$ cat src/rtl/hazard_unit_if.sv
// Decode-side hazard/forwarding bundle shared by decode and the hazard unit.
// The master end is decode: it presents the instruction fields and consumes the
// forwarding selects and stall/flush controls.
interface hazard_unit_if #(
  parameter int unsigned REG_ADDR_W = 5
);

  // Decode instruction fields
  logic [REG_ADDR_W-1:0] rs_d;
  logic [REG_ADDR_W-1:0] rt_d;
  logic                  uses_rs_d;
  logic                  uses_rt_d;
  logic                  reg_write_d;
  logic                  mem_to_reg_d;
  logic [REG_ADDR_W-1:0] write_reg_d;
  logic                  branch_taken_d;
  logic                  jump_d;
  logic                  muldiv_start_d;
  logic                  hilo_read_d;

  // Hazard controls back to the pipeline
  logic [1:0]            sel_a_d;
  logic [1:0]            sel_b_d;
  logic                  stall_f;
  logic                  stall_d;
  logic                  flush_d;
  logic                  flush_e;
  logic                  muldiv_busy;

  modport master (
    output rs_d,
    output rt_d,
    output uses_rs_d,
    output uses_rt_d,
    output reg_write_d,
    output mem_to_reg_d,
    output write_reg_d,
    output branch_taken_d,
    output jump_d,
    output muldiv_start_d,
    output hilo_read_d,
    input  sel_a_d,
    input  sel_b_d,
    input  stall_f,
    input  stall_d,
    input  flush_d,
    input  flush_e,
    input  muldiv_busy
  );

  modport slave (
    input  rs_d,
    input  rt_d,
    input  uses_rs_d,
    input  uses_rt_d,
    input  reg_write_d,
    input  mem_to_reg_d,
    input  write_reg_d,
    input  branch_taken_d,
    input  jump_d,
    input  muldiv_start_d,
    input  hilo_read_d,
    output sel_a_d,
    output sel_b_d,
    output stall_f,
    output stall_d,
    output flush_d,
    output flush_e,
    output muldiv_busy
  );

endinterface

$ cat src/rtl/hazard_unit.sv
// Hazard and forwarding controller for the 5-stage core.
// Shadows the destination register of the instructions in E, M and W, and the
// hi/lo multiply/divide occupancy, so decode can pick forwarded operands and the
// pipeline knows when to stall, squash or bubble.
module hazard_unit #(
  parameter int unsigned MULDIV_LATENCY = 4,
  parameter int unsigned REG_ADDR_W     = 5
) (
  input  logic         clock,
  input  logic         reset,
  hazard_unit_if.slave hz
);

  localparam int unsigned CntW = $clog2(MULDIV_LATENCY + 1);

  // Forwarding select encoding
  localparam logic [1:0] SelRegFile = 2'd0;
  localparam logic [1:0] SelAluE    = 2'd1;
  localparam logic [1:0] SelAluM    = 2'd2;

  typedef struct packed {
    logic                  valid;
    logic                  reg_write;
    logic                  mem_to_reg;
    logic [REG_ADDR_W-1:0] write_reg;
  } entry_t;

  localparam entry_t EntryEmpty = '{
    valid:      1'b0,
    reg_write:  1'b0,
    mem_to_reg: 1'b0,
    write_reg:  '0
  };

  // Tracking state
  entry_t          e_q, e_d;
  entry_t          m_q, m_d;
  entry_t          w_q, w_d;
  logic [CntW-1:0] cnt_q, cnt_d;

  // Hazard terms
  logic match_e_rs, match_e_rt;
  logic match_m_rs, match_m_rt;
  logic load_stall;
  logic hilo_stall;
  logic stall;
  logic busy;

  // Register 0 is hard-wired, so a write to it never produces a hazard.
  function automatic logic entry_match(entry_t ent, logic [REG_ADDR_W-1:0] r);
    return ent.valid & ent.reg_write & (ent.write_reg == r) & (r != '0);
  endfunction

  // Destination-register matches against E and M for both decode sources.
  always_comb begin
    match_e_rs = hz.uses_rs_d & entry_match(e_q, hz.rs_d);
    match_e_rt = hz.uses_rt_d & entry_match(e_q, hz.rt_d);
    match_m_rs = hz.uses_rs_d & entry_match(m_q, hz.rs_d);
    match_m_rt = hz.uses_rt_d & entry_match(m_q, hz.rt_d);
  end

  // Stall decision: load data is only available from W, so a load in E or M
  // holds decode; a busy hi/lo unit holds any new mult/div or hi/lo read.
  always_comb begin
    load_stall = ((match_e_rs | match_e_rt) & e_q.mem_to_reg) |
                 ((match_m_rs | match_m_rt) & m_q.mem_to_reg);
    busy       = (cnt_q != '0);
    hilo_stall = busy & (hz.muldiv_start_d | hz.hilo_read_d);
    stall      = load_stall | hilo_stall;
  end

  // Forwarding selects, E has priority over M; W needs no forward because the
  // register file writes before it reads.
  always_comb begin
    hz.sel_a_d = SelRegFile;
    hz.sel_b_d = SelRegFile;
    if (match_e_rs && !e_q.mem_to_reg) begin
      hz.sel_a_d = SelAluE;
    end else if (match_m_rs && !m_q.mem_to_reg) begin
      hz.sel_a_d = SelAluM;
    end
    if (match_e_rt && !e_q.mem_to_reg) begin
      hz.sel_b_d = SelAluE;
    end else if (match_m_rt && !m_q.mem_to_reg) begin
      hz.sel_b_d = SelAluM;
    end
  end

  // Pipeline control outputs. A stalled branch may be comparing stale operands,
  // so its flush waits until the stall clears.
  always_comb begin
    hz.stall_f     = stall;
    hz.stall_d     = stall;
    hz.flush_e     = stall;
    hz.flush_d     = (hz.branch_taken_d | hz.jump_d) & ~stall;
    hz.muldiv_busy = busy;
  end

  // Next state: M and W keep draining during a stall, E takes a bubble.
  always_comb begin
    w_d = m_q;
    m_d = e_q;
    e_d = EntryEmpty;
    if (!stall) begin
      e_d.valid      = 1'b1;
      e_d.reg_write  = hz.reg_write_d;
      e_d.mem_to_reg = hz.mem_to_reg_d;
      e_d.write_reg  = hz.write_reg_d;
    end

    cnt_d = cnt_q;
    if (hz.muldiv_start_d && !stall) begin
      cnt_d = CntW'(MULDIV_LATENCY);
    end else if (cnt_q != '0) begin
      cnt_d = cnt_q - CntW'(1);
    end
  end

  // State register with synchronous reset taking priority over everything.
  always_ff @(posedge clock) begin
    if (reset) begin
      e_q   <= EntryEmpty;
      m_q   <= EntryEmpty;
      w_q   <= EntryEmpty;
      cnt_q <= '0;
    end else begin
      e_q   <= e_d;
      m_q   <= m_d;
      w_q   <= w_d;
      cnt_q <= cnt_d;
    end
  end

  // W is tracked for completeness of the pipeline shadow but needs no action.
  logic unused_w;
  assign unused_w = ^w_q;

endmodule
$ cat src/flat_wrapper.sv
// flat-port wrapper written by rule: the top's interface ports become plain ports
module hazard_unit_flat 
#(
  parameter int unsigned MULDIV_LATENCY = 4,
  parameter int unsigned REG_ADDR_W     = 5
)
  (clock, reset, hz_rs_d, hz_rt_d, hz_uses_rs_d, hz_uses_rt_d, hz_reg_write_d, hz_mem_to_reg_d, hz_write_reg_d, hz_branch_taken_d, hz_jump_d, hz_muldiv_start_d, hz_hilo_read_d, hz_sel_a_d, hz_sel_b_d, hz_stall_f, hz_stall_d, hz_flush_d, hz_flush_e, hz_muldiv_busy);
  hazard_unit_if #(.REG_ADDR_W(REG_ADDR_W)) hz_i ();
  input  logic clock;
  input  logic reset;
  input wire logic [$bits(hz_i.rs_d)-1:0] hz_rs_d;
  input wire logic [$bits(hz_i.rt_d)-1:0] hz_rt_d;
  input wire logic [$bits(hz_i.uses_rs_d)-1:0] hz_uses_rs_d;
  input wire logic [$bits(hz_i.uses_rt_d)-1:0] hz_uses_rt_d;
  input wire logic [$bits(hz_i.reg_write_d)-1:0] hz_reg_write_d;
  input wire logic [$bits(hz_i.mem_to_reg_d)-1:0] hz_mem_to_reg_d;
  input wire logic [$bits(hz_i.write_reg_d)-1:0] hz_write_reg_d;
  input wire logic [$bits(hz_i.branch_taken_d)-1:0] hz_branch_taken_d;
  input wire logic [$bits(hz_i.jump_d)-1:0] hz_jump_d;
  input wire logic [$bits(hz_i.muldiv_start_d)-1:0] hz_muldiv_start_d;
  input wire logic [$bits(hz_i.hilo_read_d)-1:0] hz_hilo_read_d;
  output wire logic [$bits(hz_i.sel_a_d)-1:0] hz_sel_a_d;
  output wire logic [$bits(hz_i.sel_b_d)-1:0] hz_sel_b_d;
  output wire logic [$bits(hz_i.stall_f)-1:0] hz_stall_f;
  output wire logic [$bits(hz_i.stall_d)-1:0] hz_stall_d;
  output wire logic [$bits(hz_i.flush_d)-1:0] hz_flush_d;
  output wire logic [$bits(hz_i.flush_e)-1:0] hz_flush_e;
  output wire logic [$bits(hz_i.muldiv_busy)-1:0] hz_muldiv_busy;
  assign hz_i.rs_d = hz_rs_d;
  assign hz_i.rt_d = hz_rt_d;
  assign hz_i.uses_rs_d = hz_uses_rs_d;
  assign hz_i.uses_rt_d = hz_uses_rt_d;
  assign hz_i.reg_write_d = hz_reg_write_d;
  assign hz_i.mem_to_reg_d = hz_mem_to_reg_d;
  assign hz_i.write_reg_d = hz_write_reg_d;
  assign hz_i.branch_taken_d = hz_branch_taken_d;
  assign hz_i.jump_d = hz_jump_d;
  assign hz_i.muldiv_start_d = hz_muldiv_start_d;
  assign hz_i.hilo_read_d = hz_hilo_read_d;
  assign hz_sel_a_d = hz_i.sel_a_d;
  assign hz_sel_b_d = hz_i.sel_b_d;
  assign hz_stall_f = hz_i.stall_f;
  assign hz_stall_d = hz_i.stall_d;
  assign hz_flush_d = hz_i.flush_d;
  assign hz_flush_e = hz_i.flush_e;
  assign hz_muldiv_busy = hz_i.muldiv_busy;
  hazard_unit #(.MULDIV_LATENCY(MULDIV_LATENCY), .REG_ADDR_W(REG_ADDR_W)) u_core (.clock(clock), .reset(reset), .hz(hz_i));
endmodule
$ cat config.mk
export PLATFORM = asap7
export DESIGN_NAME = hazard_unit_flat
export DESIGN_NICKNAME = d
export VERILOG_FILES = /design/src/rtl/hazard_unit_if.sv /design/src/rtl/hazard_unit.sv /design/src/flat_wrapper.sv
export SDC_FILE = /design/constraint.sdc
export NUM_CORES = 1
export LEC_CHECK = 0
export BUFFER_PORTS_ARGS = -buffer_cell BUFx4_ASAP7_75t_R
export CAP_MARGIN = 0
export CORE_UTILIZATION = 55
export CORNER = TC
export CTS_CLUSTER_DIAMETER = 30
export DETAILED_ROUTE_END_ITERATION = 10
export MAX_ROUTING_LAYER = M5
export PLACE_DENSITY = 0.92
export SETUP_SLACK_MARGIN = 50.0
export SYNTH_ARGS = -nofsm -noshare
export SYNTH_HDL_FRONTEND = slang
export SYNTH_SLANG_ARGS = --single-unit
$ cat constraint.sdc
# times in ps, capacitances in fF
create_clock -name clock -period 800 [get_ports clock]
set_input_delay 160 -clock clock [delete_from_list [all_inputs] [get_ports clock]]
set_output_delay 160 -clock clock [all_outputs]
set_load 2 [all_outputs]
==> metrics.yaml <==
setup_path:
  cp.required_ps: 640
  crit_path_max_fanout: 11
  endpoint_kind: "output pin"
  rr_worst_depth: 5
  cp_slowest_cell: "OR5x1"
  crit_path_start: "hz_rt_d[1]"
  timing.rr.start: "u_core.e_q[2]$_SDFF_PP0_"
  cpMostUsedCell: "BUFx4"
  cp-start-kind: "primary input"
  worstSetupPathType: "in2out"
  r2r-end: "u_core.e_q[6]$_SDFF_PP0_"
  cp.arrival_ps: 431
  slowest_delay_ps: 57
  crit_chain: "BUFx4 -> XNOR2x2 -> OR4x1 -> OR5x1 -> AO21x1 -> NAND3x1 -> BUFx4"
  r2r_setup_slack_ps: 502
place:
  numPlacedInstances: 161
  post-place-ws_ps: 213
  place_area_sq_um: 18.2
  dp_hpwl_um: 226
  gp_congestion: 0.548
  io_buffers: 33
clock_tree:
  ctsResizeCount: 0
  postCtsSetupRepairBufs: 0
  cts.sinks: 19
  clk_path_buf_depth: 2
  cts_tree: "built"
  cts-root-buf: "BUFx2"
  cts_max_level: 1
  cts_hold_buf: 0
  clk_pin_slew_ps: 30
  insertion_delay_ps: 46
  cts_made_buffers: 3
logic_synthesis:
  yosys_warnings: 1
  ys_ff_latch: 19
  synth_compound_area_share_pct: 5.89
  netlist_area_sq_um: 14.4
  synthAdderAreaFrac_pct: 0
  syn_nets: 125
  synthSimpleGateAreaFrac_pct: 26.9
  syn_inst: 100
  synth_comb_area_leader: "simple AND/OR/NAND/NOR gates"
  avgSynthCellArea_sq_um: 0.144
  synth-seq-area-share_pct: 38.6
  synth_xor_area_share_pct: 22.3
  synth_cell_types: 20
timing:
  finalSetupViolCount: 0
  slew-limit-headroom_pct: 76.3
  min_period_ps: 591
  period_share_pct: 73.9
  maxSlewViolCount: 0
  max_freq_mhz: 1690
  worst_slack_ps: 209
  max_slew.worst_pin.slew_ps: 75.8
  fin_worst_skew_ps: 4.58
  grt_setup_unrepaired: "false"
  hold_violations: 0
  fin_tns_setup_ps: 0
routing:
  vias_per_cell: 6.07
  route.detailed.drc: 0
  ant_nets: 0
  post_drt_wl_per_cell_um: 1.60
  drt_first_pass_iters: 2
  routed_wl_um: 264
  vias: 1001
  drt_iter0_drc: 11
power_and_ir_drop:
  leakage_nw: 15.4
  pwr-share-clk_pct: 24.4
  comb_power_share_pct: 28.3
  p_int_mw: 0.0532
  max-vdd-ir-drop_uv: 1710
  swShare_pct: 25.5
  pwr-share-seq_pct: 47.3
  power_density_nw_per_um2: 3840
  p_switching_mw: 0.0182
layout:
  fill_cells: 136
  syn2layout_area_growth_pct: 29.5
  final_cells: 165
  final_cell_area_sq_um: 18.6
  register_area_sq_um: 5.54
  layout_commonest_cell: "BUFx4"
  nNetsFinal: 155
  mostFrequentLayoutCells: "BUFx4 (33), XNOR2x2 (20), DFFHQNx1 (19)"
  multi_input_area_sq_um: 7.92
  layout-drive-gt1-share_pct: 48.1
  n_antenna_cell: 0
job:
  maxCapViolCount: 0
min_path:
  hp-class: "reg2reg"
  worstHoldStart: "u_core.e_q[7]$_SDFF_PP0_"
  holdPathStages: 1
  holdPathEnd: "u_core.m_q[7]$_SDFF_PP0_"
floorplanning:
  die_height_um: 7.11
  dieArea_sq_um: 50.5
  ioPinCount: 34
  die_w_um: 7.11
  num_rows: 18
  start_util_pct: 58.2
  core_area_sq_um: 24.7
status:
  status: "completed"
global_routing:
  grt_max_degree: 13
  grtUsageTotal_pct: 9.18
  grt_pass1_wl_um: 456
  grt_pass1_vias: 1065
  gr-total-overflow: 0
## power by group through the flow
stage / Combinational (mW) / Clock [mW] / Sequential, mW
6_report: 0.0202 / 0.0174 / 0.0337
5_1_grt: 0.0210 / 0.0185 / 0.0339
4_1_cts: 0.0202 / 0.0176 / 0.0338
3_5_place_dp: 0.0202 / 0 / 0.0350
3_3_place_gp: 0.0198 / 0 / 0.0349
2_1_floorplan: 0.0141 / 0 / 0.0347
## per-layer routing
| metal | vias up | wire length [um] | track usage (%) | part of all wire [%] |
|---|---|---|---|---|
| M1 | 410 | - | - | - |
| M5 | 0 | 10 | 2.65 | 3.8 |
| M6 | 0 | 0 | - | 0 |
| M3 | 63 | 133 | 15.2 | 50 |
| M4 | 16 | 24 | 2.59 | 9.1 |
| M7 | - | 0 | - | 0 |
| M2 | 512 | 96 | 13.7 | 36 |
## worst max-delay path: cells and delay by family
kind                      cells  cell delay, ps
and+or+nand+nor               3             128
buffers and inverters         2              56
AOI/OAI and AO/OA             1              50
xor gates and xnor gates      1              35
## layout make-up
| type | count | share of cell area [%] |
|---|---|---|
| multi-input cells | 66 | 42.6 |
| flip-flops and latches | 19 | 29.8 |
| repair buffers | 33 | 18.1 |
| well taps | 36 | 5.64 |
| clock buffers | 4 | 2.27 |
| inverters | 7 | 1.65 |
## registers in the layout (all words and copies together), names as in the netlist
register and count:
u_core.e_q 8, u_core.cnt_q 3, u_core.m_q 8
## worst max path at each step
stage          cells after the start  slack [ps]    endpoint
2_1_floorplan                      7         252  hz_stall_d
3_3_place_gp                       7         216  hz_stall_f
3_5_place_dp                       7         213  hz_stall_f
4_1_cts                            7         212  hz_stall_f
5_1_grt                            7         202  hz_stall_f
6_report                           7         209  hz_stall_f
## through the flow
stage | total power, mW | utilization [%] | hold slack, ps
floorplan | 0.0488 | - | 54.1
global route | 0.0734 | 75.4 | 58.0
finish | 0.0714 | 75.4 | 55.4
CTS | 0.0716 | 75.4 | 55.7
global placement | 0.0547 | 73.7 | 55.8
detailed placement | 0.0551 | 73.7 | 56.4
## cells by family (layout without fill, tap and decap cells)
kind of cell | count (synthesis) | count (layout)
AND/OR/NAND/NOR | 38 | 38
XOR/XNOR | 20 | 20
flip-flops | 19 | 19
buffers and inverters | 15 | 44
AO/OA/AOI/OAI | 8 | 8
## synth_stat cells (all sizes together)
library cell  count  share of area [%]
NOR2             11                6.7
INV               7                2.1
NAND3             1                1.1
OA211             2                1.6
AO32              1               0.81
DFFHQN           19                 39
OR4               4                2.8
OR5               6                4.9
XNOR2            20                 22
AND3              3                1.8
OAI21             1               0.81
BUF               8                4.2
AND4              2                1.4
AO21              2                1.2
NAND2             2                1.2
OR3               1               0.61
OR2               1               0.61
OA21              2                1.4
AND5              7                5.7
(Power assumes the default switching activity.)
